[config.mk]
export PLATFORM = asap7
export DESIGN_NAME = array_uart_receiver
export DESIGN_NICKNAME = d
export VERILOG_FILES = /design/src/rtl/array_uart_pkg.sv /design/src/rtl/uart_rx_byte.sv /design/src/rtl/array_uart_receiver.sv
export SDC_FILE = /design/constraint.sdc
export NUM_CORES = 1
export LEC_CHECK = 0
export BUFFER_PORTS_ARGS = -buffer_cell BUFx2_ASAP7_75t_R
export CELL_PAD_IN_SITES_DETAIL_PLACEMENT = 0
export CELL_PAD_IN_SITES_GLOBAL_PLACEMENT = 1
export CORE_MARGIN = 1
export CORE_UTILIZATION = 44
export CORNER = TC
export DETAILED_ROUTE_END_ITERATION = 8
export PLACE_DENSITY = 0.79
export SYNTH_ARGS = -nofsm -noshare
export SYNTH_HDL_FRONTEND = slang
export SYNTH_SLANG_ARGS = --single-unit
export TNS_END_PERCENT = 20
[constraint.sdc]
# times in ps, capacitances in fF
create_clock -name clk -period 280 [get_ports clk]
set_input_delay 14 -clock clk [delete_from_list [all_inputs] [get_ports clk]]
set_output_delay 14 -clock clk [all_outputs]
set_load 1 [all_outputs]
[src/rtl/array_uart_pkg.sv]
// Shared types and constants for the framed array UART receive path.
package array_uart_pkg;

   typedef enum logic [1:0] {HUNT, DATA, FOOTER} frame_state_t;
   typedef enum logic [1:0] {RX_IDLE, RX_START, RX_BITS, RX_STOP} rx_state_t;

   localparam logic [7:0] HEADER_BYTE = 8'hAA;
   localparam logic [7:0] FOOTER_BYTE = 8'h55;

   function automatic int calc_clks_per_bit(input int clock_freq, input int baud_rate);
      return clock_freq / baud_rate;
   endfunction

endpackage

[src/rtl/uart_rx_byte.sv]
// Byte deserialiser: 2-flop synchroniser, start-edge qualification, 8N1 sampling.
module uart_rx_byte
   import array_uart_pkg::*;
#(
   parameter int CLKS_PER_BIT = 434
) (
   input  logic       clk,
   input  logic       rst,
   input  logic       uart_rx,
   output logic [7:0] data,
   output logic       byte_valid,
   output logic       byte_err
);

   localparam int CNT_W = $clog2(CLKS_PER_BIT);
   localparam logic [CNT_W-1:0] BIT_LAST  = CNT_W'(CLKS_PER_BIT - 1);
   localparam logic [CNT_W-1:0] HALF_LAST = CNT_W'(CLKS_PER_BIT / 2 - 1);

   logic             rx_p0, rx_p1, rx_p2;
   rx_state_t        state, state_d;
   logic [CNT_W-1:0] cnt;
   logic [2:0]       bit_idx;
   logic [7:0]       shift;
   logic             fall, tick_half, tick_bit;

   assign fall      = rx_p2 & ~rx_p1;
   assign tick_half = (cnt == HALF_LAST);
   assign tick_bit  = (cnt == BIT_LAST);
   assign data      = shift;

   // synchroniser stage; rx_p2 only serves the falling-edge detector
   always_ff @(posedge clk or posedge rst) begin
      if (rst) begin
         rx_p0 <= 1'b1;
         rx_p1 <= 1'b1;
         rx_p2 <= 1'b1;
      end else begin
         rx_p0 <= uart_rx;
         rx_p1 <= rx_p0;
         rx_p2 <= rx_p1;
      end
   end

   always_ff @(posedge clk or posedge rst) begin
      if (rst) state <= RX_IDLE;
      else     state <= state_d;
   end

   always_comb begin
      state_d = state;
      case (state)
         RX_IDLE:  if (fall) state_d = RX_START;
         RX_START: if (tick_half) state_d = rx_p1 ? RX_IDLE : RX_BITS;
         RX_BITS:  if (tick_bit && bit_idx == 3'd7) state_d = RX_STOP;
         RX_STOP:  if (tick_bit) state_d = RX_IDLE;
         default:  state_d = RX_IDLE;
      endcase
   end

   always_ff @(posedge clk or posedge rst) begin
      if (rst) begin
         cnt        <= '0;
         bit_idx    <= '0;
         byte_valid <= 1'b0;
         byte_err   <= 1'b0;
      end else begin
         byte_valid <= 1'b0;
         byte_err   <= 1'b0;
         if (state == RX_IDLE || state_d != state || (state == RX_BITS && tick_bit))
            cnt <= '0;
         else
            cnt <= cnt + 1'b1;
         if (state == RX_START)
            bit_idx <= '0;
         else if (state == RX_BITS && tick_bit)
            bit_idx <= bit_idx + 1'b1;
         if (state == RX_STOP && tick_bit) begin
            byte_valid <= rx_p1;
            byte_err   <= ~rx_p1;
         end
      end
   end

   // shift register holds its value from the last data bit through the stop sample
   always_ff @(posedge clk) begin
      if (state == RX_BITS && tick_bit)
         shift <= {rx_p1, shift[7:1]};
   end

endmodule

[src/rtl/array_uart_receiver.sv]
// Framed array UART receiver: 0xAA header, NUM_WORDS LE words, 0x55 footer.
// Optional inter-byte timeout enabled by defining RX_TIMEOUT_EN.
module array_uart_receiver
   import array_uart_pkg::*;
#(
   parameter int CLOCK_FREQ   = 50_000_000,
   parameter int BAUD_RATE    = 115200,
   parameter int NUM_WORDS    = 1,
   parameter int TIMEOUT_BITS = 20
) (
   input  logic                    clk,
   input  logic                    rst,
   input  logic                    uart_rx,
   output logic [32*NUM_WORDS-1:0] data_array,
   output logic                    frame_valid,
   output logic                    frame_error,
   output logic                    busy
);

   localparam int CLKS_PER_BIT     = calc_clks_per_bit(CLOCK_FREQ, BAUD_RATE);
   localparam int TO_LIMIT         = TIMEOUT_BITS * CLKS_PER_BIT;
   localparam logic [3:0] LAST_WORD = 4'(NUM_WORDS - 1);

   logic [7:0]   byte_data;
   logic         byte_valid, byte_err;
   frame_state_t state, state_d;
   logic [3:0]   word_idx;
   logic [1:0]   byte_idx;
   logic         commit, abort, lane_wr, timeout;
   logic [NUM_WORDS-1:0][3:0][7:0] shadow;

   uart_rx_byte #(
      .CLKS_PER_BIT (CLKS_PER_BIT)
   ) u_rx_byte (
      .clk        (clk),
      .rst        (rst),
      .uart_rx    (uart_rx),
      .data       (byte_data),
      .byte_valid (byte_valid),
      .byte_err   (byte_err)
   );

`ifdef RX_TIMEOUT_EN
   localparam int TO_W = $clog2(TO_LIMIT + 1);
   logic [TO_W-1:0] to_cnt;

   always_ff @(posedge clk or posedge rst) begin
      if (rst)                             to_cnt <= '0;
      else if (state == HUNT || byte_valid) to_cnt <= '0;
      else                                  to_cnt <= to_cnt + 1'b1;
   end

   assign timeout = (state != HUNT) && (to_cnt == TO_W'(TO_LIMIT));
`else
   // no counter: a frame in progress waits indefinitely for its next byte
   assign timeout = (TO_LIMIT < 0);
`endif

   assign busy = (state != HUNT);

   always_ff @(posedge clk or posedge rst) begin
      if (rst) state <= HUNT;
      else     state <= state_d;
   end

   // a received byte takes priority over a timeout expiring in the same cycle
   always_comb begin
      state_d = state;
      commit  = 1'b0;
      abort   = 1'b0;
      lane_wr = 1'b0;
      case (state)
         HUNT: begin
            if (byte_valid && byte_data == HEADER_BYTE) state_d = DATA;
         end
         DATA: begin
            if (byte_err) begin
               abort   = 1'b1;
               state_d = HUNT;
            end else if (byte_valid) begin
               lane_wr = 1'b1;
               if (byte_idx == 2'd3 && word_idx == LAST_WORD) state_d = FOOTER;
            end else if (timeout) begin
               abort   = 1'b1;
               state_d = HUNT;
            end
         end
         FOOTER: begin
            if (byte_err) begin
               abort   = 1'b1;
               state_d = HUNT;
            end else if (byte_valid) begin
               commit  = (byte_data == FOOTER_BYTE);
               abort   = (byte_data != FOOTER_BYTE);
               state_d = HUNT;
            end else if (timeout) begin
               abort   = 1'b1;
               state_d = HUNT;
            end
         end
         default: state_d = HUNT;
      endcase
   end

   always_ff @(posedge clk or posedge rst) begin
      if (rst) begin
         word_idx    <= '0;
         byte_idx    <= '0;
         frame_valid <= 1'b0;
         frame_error <= 1'b0;
         data_array  <= '0;
      end else begin
         frame_valid <= commit;
         frame_error <= abort;
         if (state == HUNT) begin
            word_idx <= '0;
            byte_idx <= '0;
         end else if (lane_wr) begin
            byte_idx <= byte_idx + 1'b1;
            if (byte_idx == 2'd3 && word_idx != LAST_WORD) word_idx <= word_idx + 1'b1;
         end
         if (commit) data_array <= shadow;
      end
   end

   // shadow is fully rewritten by every frame before it can be committed
   always_ff @(posedge clk) begin
      if (lane_wr) begin
         for (int w = 0; w < NUM_WORDS; w++)
            if (word_idx == 4'(w)) shadow[w][byte_idx] <= byte_data;
      end
   end

endmodule

== Word-level counts from Yosys, hierarchy flattened ==
Index checks and enable logic that the tools add are counted.

* Bits in registers: 101
* Bits of input ports: 3
* Word-level logic and storage cells: 100

* Add/sub/neg operators: 4
* $lt $le $gt $ge: 2
* Equal/unequal tests: 17
* Mux-type cells: 36
* Bitwise gates (word level): 2
* Reduce and logical (&&, ||, !) cells: 20

{| class="wikitable"
|+ Operators by type and width
! cell !! number
|-
| $bwmux 32 || 1
|-
| $mux 2 || 13
|-
| $demux 8 s2 || 1
|-
| $mux 4 || 3
|-
| $mux 1 || 11
|-
| $add 9x1->9 const B || 1
|-
| $eq 9x8->1 const B || 1
|-
| $eq 9x9->1 const B || 1
|-
| $mux 9 || 1
|-
| $eq 2x2->1 const B || 4
|-
| $eq 8x7->1 const B || 1
|-
| $eq 8x8->1 const B || 1
|-
| $mux 8 || 1
|-
| $ne 8x7->1 const B || 1
|-
| $pmux 2 s4 || 1
|-
| $reduce_bool 2->1 || 4
|-
| $logic_and 1x1->1 || 7
|-
| $mux 3 || 2
|-
| $ne 3x1->1 const B || 2
|-
| $pmux 2 s3 || 1
|-
| $add 4x1->4 const B || 1
|-
| $eq 2x1->1 const B || 2
|-
| $logic_not 2->1 || 2
|-
| $logic_not 4->1 || 1
|-
| other kinds (15) || 17
|}

== Depth between registers and ports, before layout ==
Gate-level depths: netlist of the first run.

* Depth in word-level cells: 8
* Gate-level depth with buffers: 8
* Gate-level depth less buffers: 5

== Modules after synthesis ==
From an unflattened synthesis of the first run, not the netlist that was laid out.

* Cell total of the unflattened synthesis: 458
* Area, all modules: 67.418 µm²

{| class="wikitable"
|+ Modules (own cells, without submodules)
! module !! times used !! cells an instance !! area each (µm²) !! seq. area each (µm²)
|-
| array_uart_receiver || 1 || 324 || 48.376 || 25.253
|-
| uart_rx_byte || 1 || 134 || 19.041 || 9.535
|}

== Least setup slack after synthesis of the first run ==
OpenSTA, ideal clock, no wires.

* Path kind: reg2reg
* Start: reg state[1]
* End: reg word_idx[2]
* Library setup time: 18.9 ps
* Data arrival time: 265.9 ps
* Required time: 261.1 ps
* Setup slack: -4.8 ps
* Cell stages (with the launch flop): 7
* Buffers on the path: 1
* Clock period less this slack: 284.8 ps
* Cells stage by stage: DFFASRHQNx1 INVx3 OR4x1 BUFx6f OR5x1 XOR2x2 AND2x2

* Cells in the longest elaborated chain, start to end: 4
* Elaborated cells between the ends (all ways): 7

{| class="wikitable"
|+ Ends and longest elaborated chain
! element !! line !! source
|-
| start: declaration || array_uart_receiver.sv:26 || <nowiki>frame_state_t state, state_d;</nowiki>
|-
| start signal: assignment || array_uart_receiver.sv:63 || <nowiki>else state <= state_d;</nowiki>
|-
| $eq 2x1->1 || array_uart_receiver.sv:72 || <nowiki>case (state)</nowiki>
|-
| $mux 1 || array_uart_receiver.sv:72 ||
|-
| $reduce_bool 2->1 (no line) || n/a ||
|-
| $reduce_and 2->1 (no line) || n/a ||
|-
| end signal: assignment || array_uart_receiver.sv:120 || <nowiki>if (byte_idx == 2'd3 && word_idx != LAST_WORD) word_idx <= word_idx + 1'b1;</nowiki>
|-
| end: declaration || array_uart_receiver.sv:27 || <nowiki>logic [3:0] word_idx;</nowiki>
|}

Parallel ways exist; a longest one is shown, timed or not.
A chain may end at the register's enable or synchronous reset.

== Final worst setup path of the first run ==
* Start: reg u_rx_byte.byte_err
* End: reg word_idx[2]

* Cells in the longest elaborated chain, start to end: 4

{| class="wikitable"
|+ Ends and longest elaborated chain
! element !! line !! source
|-
| start: declaration || uart_rx_byte.sv:12 || <nowiki>output logic byte_err</nowiki>
|-
| start signal: assignment || uart_rx_byte.sv:79 || <nowiki>byte_err <= ~rx_p1;</nowiki>
|-
| $mux 1 || array_uart_receiver.sv:77 || <nowiki>if (byte_err) begin</nowiki>
|-
| $mux 1 || array_uart_receiver.sv:72 ||
|-
| $reduce_bool 2->1 (no line) || n/a ||
|-
| $reduce_and 2->1 (no line) || n/a ||
|}

Every way passes these cells.

==> flow_metrics.env, run 1 <==
export IMPL_synth_seq_cells=101
export IMPL_clock_path_buffers=2
export IMPL_yosysSeqAreaShare=0.5464
export IMPL_placed_area_sq_um=71.73
export IMPL_p_sw_w=0.0001900
export IMPL_clockRootBuffer="BUFx4"
export IMPL_vias=3836
export IMPL_max_freq_mhz=3718
export IMPL_post_route_util=0.5198
export IMPL_clock_sinks=101
export IMPL_wl_per_cell_um=1.552
export IMPL_final_area_sq_um=74.02
export IMPL_clk_latency_ps=67
export IMPL_tns_ps=0
export IMPL_clkPwrFrac=0.338
export IMPL_dp_hpwl_um=733.5
export IMPL_rrSetupSlack_ps=11
export IMPL_critPathBufInv=1
export IMPL_synth_cell_types=36
export IMPL_via_per_inst=6.013
export IMPL_dieHeight_um=14.03
export IMPL_yosysWarningCount=1
export IMPL_fin_crit_sh=0.9606
export IMPL_max_slew_margin=0.7361
export IMPL_finalCriticalPeriod_ps=269.0
export IMPL_intPower_w=0.0004432
export IMPL_min_path_type="primary input to asynchronous set/reset pin"
export IMPL_grt_first_pass_wirelength_mm=1.641
export IMPL_grt_pass1_vias=3557
export IMPL_synthCells=421
export IMPL_grt_max_degree=29
export IMPL_place_gp_congestion=0.5518
export IMPL_nets=548
export IMPL_crit_type="flip-flop to flip-flop"
export IMPL_end_kind="flip-flop"
export IMPL_arrival_ps=318
export IMPL_async_flop_share=0.6040
export IMPL_syn_area_sq_um=63.67
export IMPL_switching_share=0.3000
export IMPL_cp_slowest_cell="DFFASRHQNx1"
export IMPL_r2r_end="word_idx[2]"
export IMPL_diodes=0
export IMPL_synthFlopType="DFFASRHQNx1"
export IMPL_yosysMostFrequentCell="NAND2x1"
export IMPL_core_area_sq_um=142.4
export IMPL_timing_rr_start="u_rx_byte.byte_err"
export IMPL_final_cells=638
export IMPL_start_kind="flip-flop"
export IMPL_dpl_cell_count=614
export IMPL_ios=38
export IMPL_wl_m2_um=388
export IMPL_crit_path_max_incr_delay_ps=66
export IMPL_drt_total_wl_um=990
export IMPL_combPwrFrac=0.116
export IMPL_drc=0
export IMPL_start_util=0.4471
export IMPL_run_status="complete, no violations"
export IMPL_pwr_density_cell_nw_per_um2=8555
export IMPL_io_buffers=37
export IMPL_htreeDepth=3
export IMPL_dr_wl_m4_um=61
export IMPL_path_clk_slew_ps=27
export IMPL_die_x_um=14.03
export IMPL_highest_layer="M5"
export IMPL_peakVddDrop_mv=2.823
export IMPL_finClkSkew_ps=4.991
export IMPL_cts_tree="done"
export IMPL_crit_family="simple AND/OR/NAND/NOR gates"
export IMPL_synth_common_cells="NAND2x1 (72), OA21x2 (62), DFFASRHQNx1 (61)"
export IMPL_rows=44
export IMPL_ff2ff_path_depth=5
export IMPL_cts_inserted_buffers=9
export IMPL_die_area_sq_um=196.8
export IMPL_yosysTopAreaCell="DFFASRHQNx1"
export IMPL_seqPwrFrac=0.547
export IMPL_dr_pass1_iters=3
export IMPL_syn_avg_cell_area_sq_um=0.1512
export IMPL_required_ps=329
export IMPL_synthTopCellsByArea="DFFASRHQNx1 (36%), DFFHQNx1 (18%), OA21x2 (9.9%)"
export IMPL_total_power_w=0.0006333
export IMPL_antenna_left=0
export IMPL_p_leak_nw=63.08
export IMPL_synth_top_area_frac=0.3632
export IMPL_finalMaxSlewViolations=0
export IMPL_grt_setup_unrepaired="no"
export IMPL_grt_use_total=0.06505
export IMPL_worstPathMaxFanout=5
export IMPL_drive_gt1_frac=0.3145
export IMPL_grt_ovfl_total=0
export IMPL_wl_m3_um=504
export IMPL_area_growth_pct=16.26
export IMPL_hold_viol=0
export IMPL_crit_chain="INVx2 > OR4x1 > OR5x1 > XOR2x2 > AND2x2"
export IMPL_cap_violations=0
export IMPL_worstMarginPinSlew_ps=84.46
export IMPL_drt_iter0_markers=71
export IMPL_setup_viol=0
==> layout make-up <==
class                      count  area [sq um]
clock buffer                  11         1.064
clock inverter                 5        0.6415
fill                         777         68.39
inverter                      60         2.683
multi-input combinational    239         23.53
sequential                   101         34.79
tap                           88         2.566
tie                           61         2.668
timing repair buffer          73         6.080
==> cell families (layout without fill, tap and decap cells) <==
family,Yosys count,after routing,share of synthesized area
AO/OA/AOI/OAI,92,92,0.1525
XOR/XNOR,3,3,0.007557
buffers and inverters,80,149,0.08335
flip-flops,101,101,0.5464
other,1,61,0.0006870
AND/OR/NAND/NOR,144,144,0.2095
==> worst reg2reg max path, delay by kind of cell (launching register included) <==
family / cells / stage delay [ps]
flops: 1 / 66
buf+inv: 1 / 15
simple gates: 3 / 131
xor+xnor: 1 / 42
==> sequential cells by signal (all words and copies together), names as in the netlist, 2 cells and up <==
register / flops
u_rx_byte.cnt: 9
u_rx_byte.bit_idx: 3
u_rx_byte.data: 8
word_idx: 4
state: 2
data_array: 32
byte_idx: 2
shadow: 32
u_rx_byte.state: 2
==> power by group through the flow <==
stage / Sequential [W] / Combinational [W] / Clock, W
finish: 0.000346 / 0.0000732 / 0.000214
global placement: 0.000359 / 0.0000699 / 0
detailed placement: 0.000359 / 0.0000714 / 0
floorplan: 0.000364 / 0.0000482 / 0
global route: 0.000347 / 0.0000770 / 0.000234
CTS: 0.000346 / 0.0000736 / 0.000220
==> cell usage in the layout (no fill, tap or decap), types with 2 or more instances in the layout <==
cell type / instances
DFFASRHQNx1: 61
INVx1: 57
AOI21x1: 12
XOR2x2: 3
AND2x2: 8
AND3x1: 22
OR3x1: 7
INVx2: 2
NOR2x1: 5
OAI21x1: 4
DFFHQNx1: 40
AND4x1: 10
OR2x2: 4
AND5x1: 5
BUFx4: 9
AO21x1: 9
BUFx3: 22
OR5x1: 2
NAND2x1: 72
TIEHIx1: 61
OA21x2: 62
BUFx2: 47
INVx3: 4
OR4x1: 5
BUFx6f: 6
==> per-stage QoR <==
| step | worst slack, ps | hold slack, ps |
|---|---|---|
| 6_report | 11.04 | 4.598 |
| 3_3_place_gp | 17.53 | 19.51 |
| 2_1_floorplan | -0.4153 | 3.624 |
| 5_1_grt | 1.341 | 1.386 |
| 4_1_cts | 12.42 | 2.731 |
| 3_5_place_dp | 14.87 | 19.55 |
==> worst max-delay path by stage <==
| stage | cells past startpoint | from | slack, ps | to |
|---|---|---|---|---|
| finish | 5 | u_rx_byte.byte_err | 11 | word_idx[2] |
| global route | 6 | u_rx_byte.byte_err | 1 | shadow[25] |
| CTS | 5 | u_rx_byte.byte_err | 12 | word_idx[2] |
| detailed placement | 6 | state[1] | 15 | shadow[27] |
| global placement | 6 | word_idx[0] | 18 | shadow[19] |
| floorplan | 8 | state[1] | -0.4 | shadow[14] |
==> metal layers <==
| layer | GRT usage | vias up |
|---|---|---|
| M6 | 0 | 0 |
| M5 | 0.02844 | 0 |
| M4 | 0.01708 | 33 |
| M2 | 0.1403 | 2117 |
| M7 | 0 | - |
| M3 | 0.1322 | 129 |
| M1 | - | 1557 |
==> repair_timing <==
action	in CTS	in global routing
hold endpoints to repair	22	0
hold buffers	8	0
resized for setup	0	0
setup buffers	0	0
No activity file was read; power rests on OpenSTA's default activity.
==> inputs of run 2 (changes only) <==
ABC_AREA = 1   (was not set)
CORE_UTILIZATION = 50   (was 44)
PLACE_DENSITY = 0.84   (was 0.79)
clock period = 310 ps   (was 280 ps; I/O delays follow)
==> flow_metrics.env, run 2 <==
export IMPL_synthCells=501
export IMPL_drt_total_wl_mm=1.031
export IMPL_core_area_sq_um=141.8
export IMPL_required_ps=364
export IMPL_crit_type="flip-flop to flip-flop"
export IMPL_finalMaxSlewViolations=0
export IMPL_place_gp_congestion=0.5604
export IMPL_syn_area_sq_um=71.94
export IMPL_wl_per_cell_um=1.481
export IMPL_p_leak_nw=64.67
export IMPL_end_kind="flip-flop"
export IMPL_via_per_inst=5.938
export IMPL_antenna_left=0
export IMPL_path_clk_slew_ps=30
export IMPL_crit_chain="AND4x1 > NAND2x2 > INVx3 > AND3x1 > NAND2x1 > NAND2x2"
export IMPL_hold_viol=0
export IMPL_mostFrequentLayoutCell="INVx1"
export IMPL_async_flop_share=0.6040
export IMPL_setup_viol=0
export IMPL_max_slew_margin=0.4599
export IMPL_final_cells=696
export IMPL_clockRootBuffer="BUFx4"
export IMPL_synth_common_cells="INVx1 (100), DFFASRHQNx1 (61), OAI21x1 (54)"
export IMPL_htreeDepth=3
export IMPL_grt_first_pass_wirelength_mm=1.811
export IMPL_diodes=0
export IMPL_synthTopCellsByArea="DFFASRHQNx1 (32%), DFFHQNx1 (16%), OAI21x1 (8.8%)"
export IMPL_synth_seq_cells=101
export IMPL_run_status="complete, no violations"
export IMPL_ios=38
export IMPL_yosysWarningCount=1
export IMPL_worstMarginPinSlew_ps=172.8
export IMPL_cp_slowest_cell="DFFASRHQNx1"
export IMPL_vias=4133
export IMPL_dpl_cell_count=675
export IMPL_synth_top_area_frac=0.3214
export IMPL_nets=606
export IMPL_area_growth_pct=12.20
export IMPL_drt_iter0_markers=59
export IMPL_crit_family="simple AND/OR/NAND/NOR gates"
export IMPL_grt_max_degree=39
export IMPL_critPathBufInv=1
export IMPL_io_buffers=37
export IMPL_dr_pass1_iters=3
export IMPL_worstPathMaxFanout=8
export IMPL_grt_pass1_vias=4050
export IMPL_crit_path_max_incr_delay_ps=76
export IMPL_peakVddDrop_mv=2.257
export IMPL_finClkSkew_ps=4.392
export IMPL_grt_ovfl_total=0
export IMPL_arrival_ps=338
export IMPL_cts_tree="done"
export IMPL_grt_use_total=0.07027
export IMPL_pwr_density_cell_nw_per_um2=6953
export IMPL_syn_avg_cell_area_sq_um=0.1436
export IMPL_min_path_type="primary input to asynchronous set/reset pin"
export IMPL_synth_cell_types=29
export IMPL_finalCriticalPeriod_ps=284.5
export IMPL_yosysSeqAreaShare=0.4836
export IMPL_grt_setup_unrepaired="no"
export IMPL_rows=44
export IMPL_fin_crit_sh=0.9177
export IMPL_cts_inserted_buffers=9
export IMPL_synthFlopType="DFFASRHQNx1"
export IMPL_ctsResizeCount=0
export IMPL_dp_hpwl_um=773.7
export IMPL_final_cell_mix="INVx1 (99), DFFASRHQNx1 (61), TIEHIx1 (61), OAI21x1 (54), NOR2x1 (43)"
export IMPL_crit_top_cell="NAND2x2"
export IMPL_die_area_sq_um=195.8
export IMPL_holdWs_ps=0.07398
export IMPL_dieHeight_um=13.99
export IMPL_die_x_um=13.99
export IMPL_start_kind="flip-flop"
export IMPL_yosysTopAreaCell="DFFASRHQNx1"
export IMPL_max_freq_mhz=3515
export IMPL_clk_latency_ps=66
export IMPL_drc=0
export IMPL_clock_path_buffers=2
export IMPL_drive_gt1_frac=0.1776
export IMPL_yosysMostFrequentCell="INVx1"
export IMPL_clock_sinks=101
export IMPL_n_fill_cell=780
export IMPL_reg_top3="data_array (32), shadow (32), u_rx_byte.cnt (9)"
export IMPL_tns_ps=0
export IMPL_cap_violations=0
export IMPL_start_util=0.5074
run 2: cell types whose count changed after synthesis, sizes merged, moves of 4 or more:
cell,delta
INV,+47
AND5,-6
AND3,-9
NOR2,+38
OR2,-4
NAND2,-20
NAND3,+34
AND4,-4
AOI21,-6
AO21,+15
XOR2,+4
OA21,-60
OAI21,+50
run 2: per-stage QoR:
step                total power [W]    util  cell area, sq um  setup WS, ps
CTS                       0.0005673  0.5693             80.71         24.76
detailed placement        0.0003748  0.5546             78.63         26.19
finish                    0.0005612  0.5693             80.71         25.50
global placement          0.0003740  0.5546             78.63         34.24
floorplan                 0.0003685       -             74.56         42.85
global route              0.0005826  0.5693             80.71         13.51
run 2: final cells by class:
type | instances | area, sq um | share of cell area
Sequential cell | 101 | 34.79 | 0.4310
Multi-Input combinational cell | 270 | 29.96 | 0.3712
Inverter | 107 | 4.811 | 0.05961
Timing Repair Buffer | 53 | 4.199 | 0.05202
Tie cell | 61 | 2.668 | 0.03306
Tap cell | 88 | 2.566 | 0.03179
Clock buffer | 9 | 0.9185 | 0.01138
Clock inverter | 7 | 0.8019 | 0.009935
run 2: final timing paths:
| path | startpoint | to | slack, ps | depth (start not counted) |
|---|---|---|---|---|
| max in group asynchronous | rst | data_array[16] | 214 | 4 |
| setup reg to reg | word_idx[0] | shadow[7] | 25 | 6 |
| min in group clk | uart_rx | u_rx_byte.rx_p0 | 13 | 5 |
| setup / recovery | word_idx[0] | shadow[7] | 25 | 6 |
| hold reg to reg | u_rx_byte.rx_p0 | u_rx_byte.rx_p1 | 44 | 1 |
| hold / removal | rst | u_rx_byte.state[1] | 0.07 | 3 |
run 2: power by group:
part / internal (W) / switching [W] / total [W]
Combinational: 0.0000210 / 0.0000373 / 0.0000583
Sequential: 0.000296 / 0.00000958 / 0.000306
Clock: 0.0000641 / 0.000133 / 0.000197
run 2: cell families (layout without fill, tap and decap cells):
family | Yosys count | count (layout) | share of synthesized area
and+or+nand+nor | 174 | 174 | 0.2639
buffers and inverters | 129 | 176 | 0.09931
DFF | 101 | 101 | 0.4836
xor gates and xnor gates | 9 | 9 | 0.02006
other | 1 | 61 | 0.0006080
AOI/OAI and AO/OA | 87 | 87 | 0.1325
run 2: metal layers:
| layer | up-vias | routed length [um] | track usage |
|---|---|---|---|
| M1 | 1694 | - | - |
| M2 | 2287 | 415 | 0.1548 |
| M3 | 117 | 530 | 0.1451 |
| M4 | 35 | 55 | 0.01830 |
| M5 | 0 | 30 | 0.02483 |
| M6 | 0 | 0 | 0 |
| M7 | - | 0 | 0 |
run 2: repair_timing:
action	4_1_cts	5_1_grt
setup buffers	0	0
endpoints found under the hold margin	35	0
hold buffers	5	0
run 2: worst register-to-register path, delay by kind of cell (launching register included):
| family | cells | stage delay [ps] |
|---|---|---|
| buffers and inverters | 1 | 11 |
| DFF | 1 | 76 |
| and+or+nand+nor | 5 | 185 |
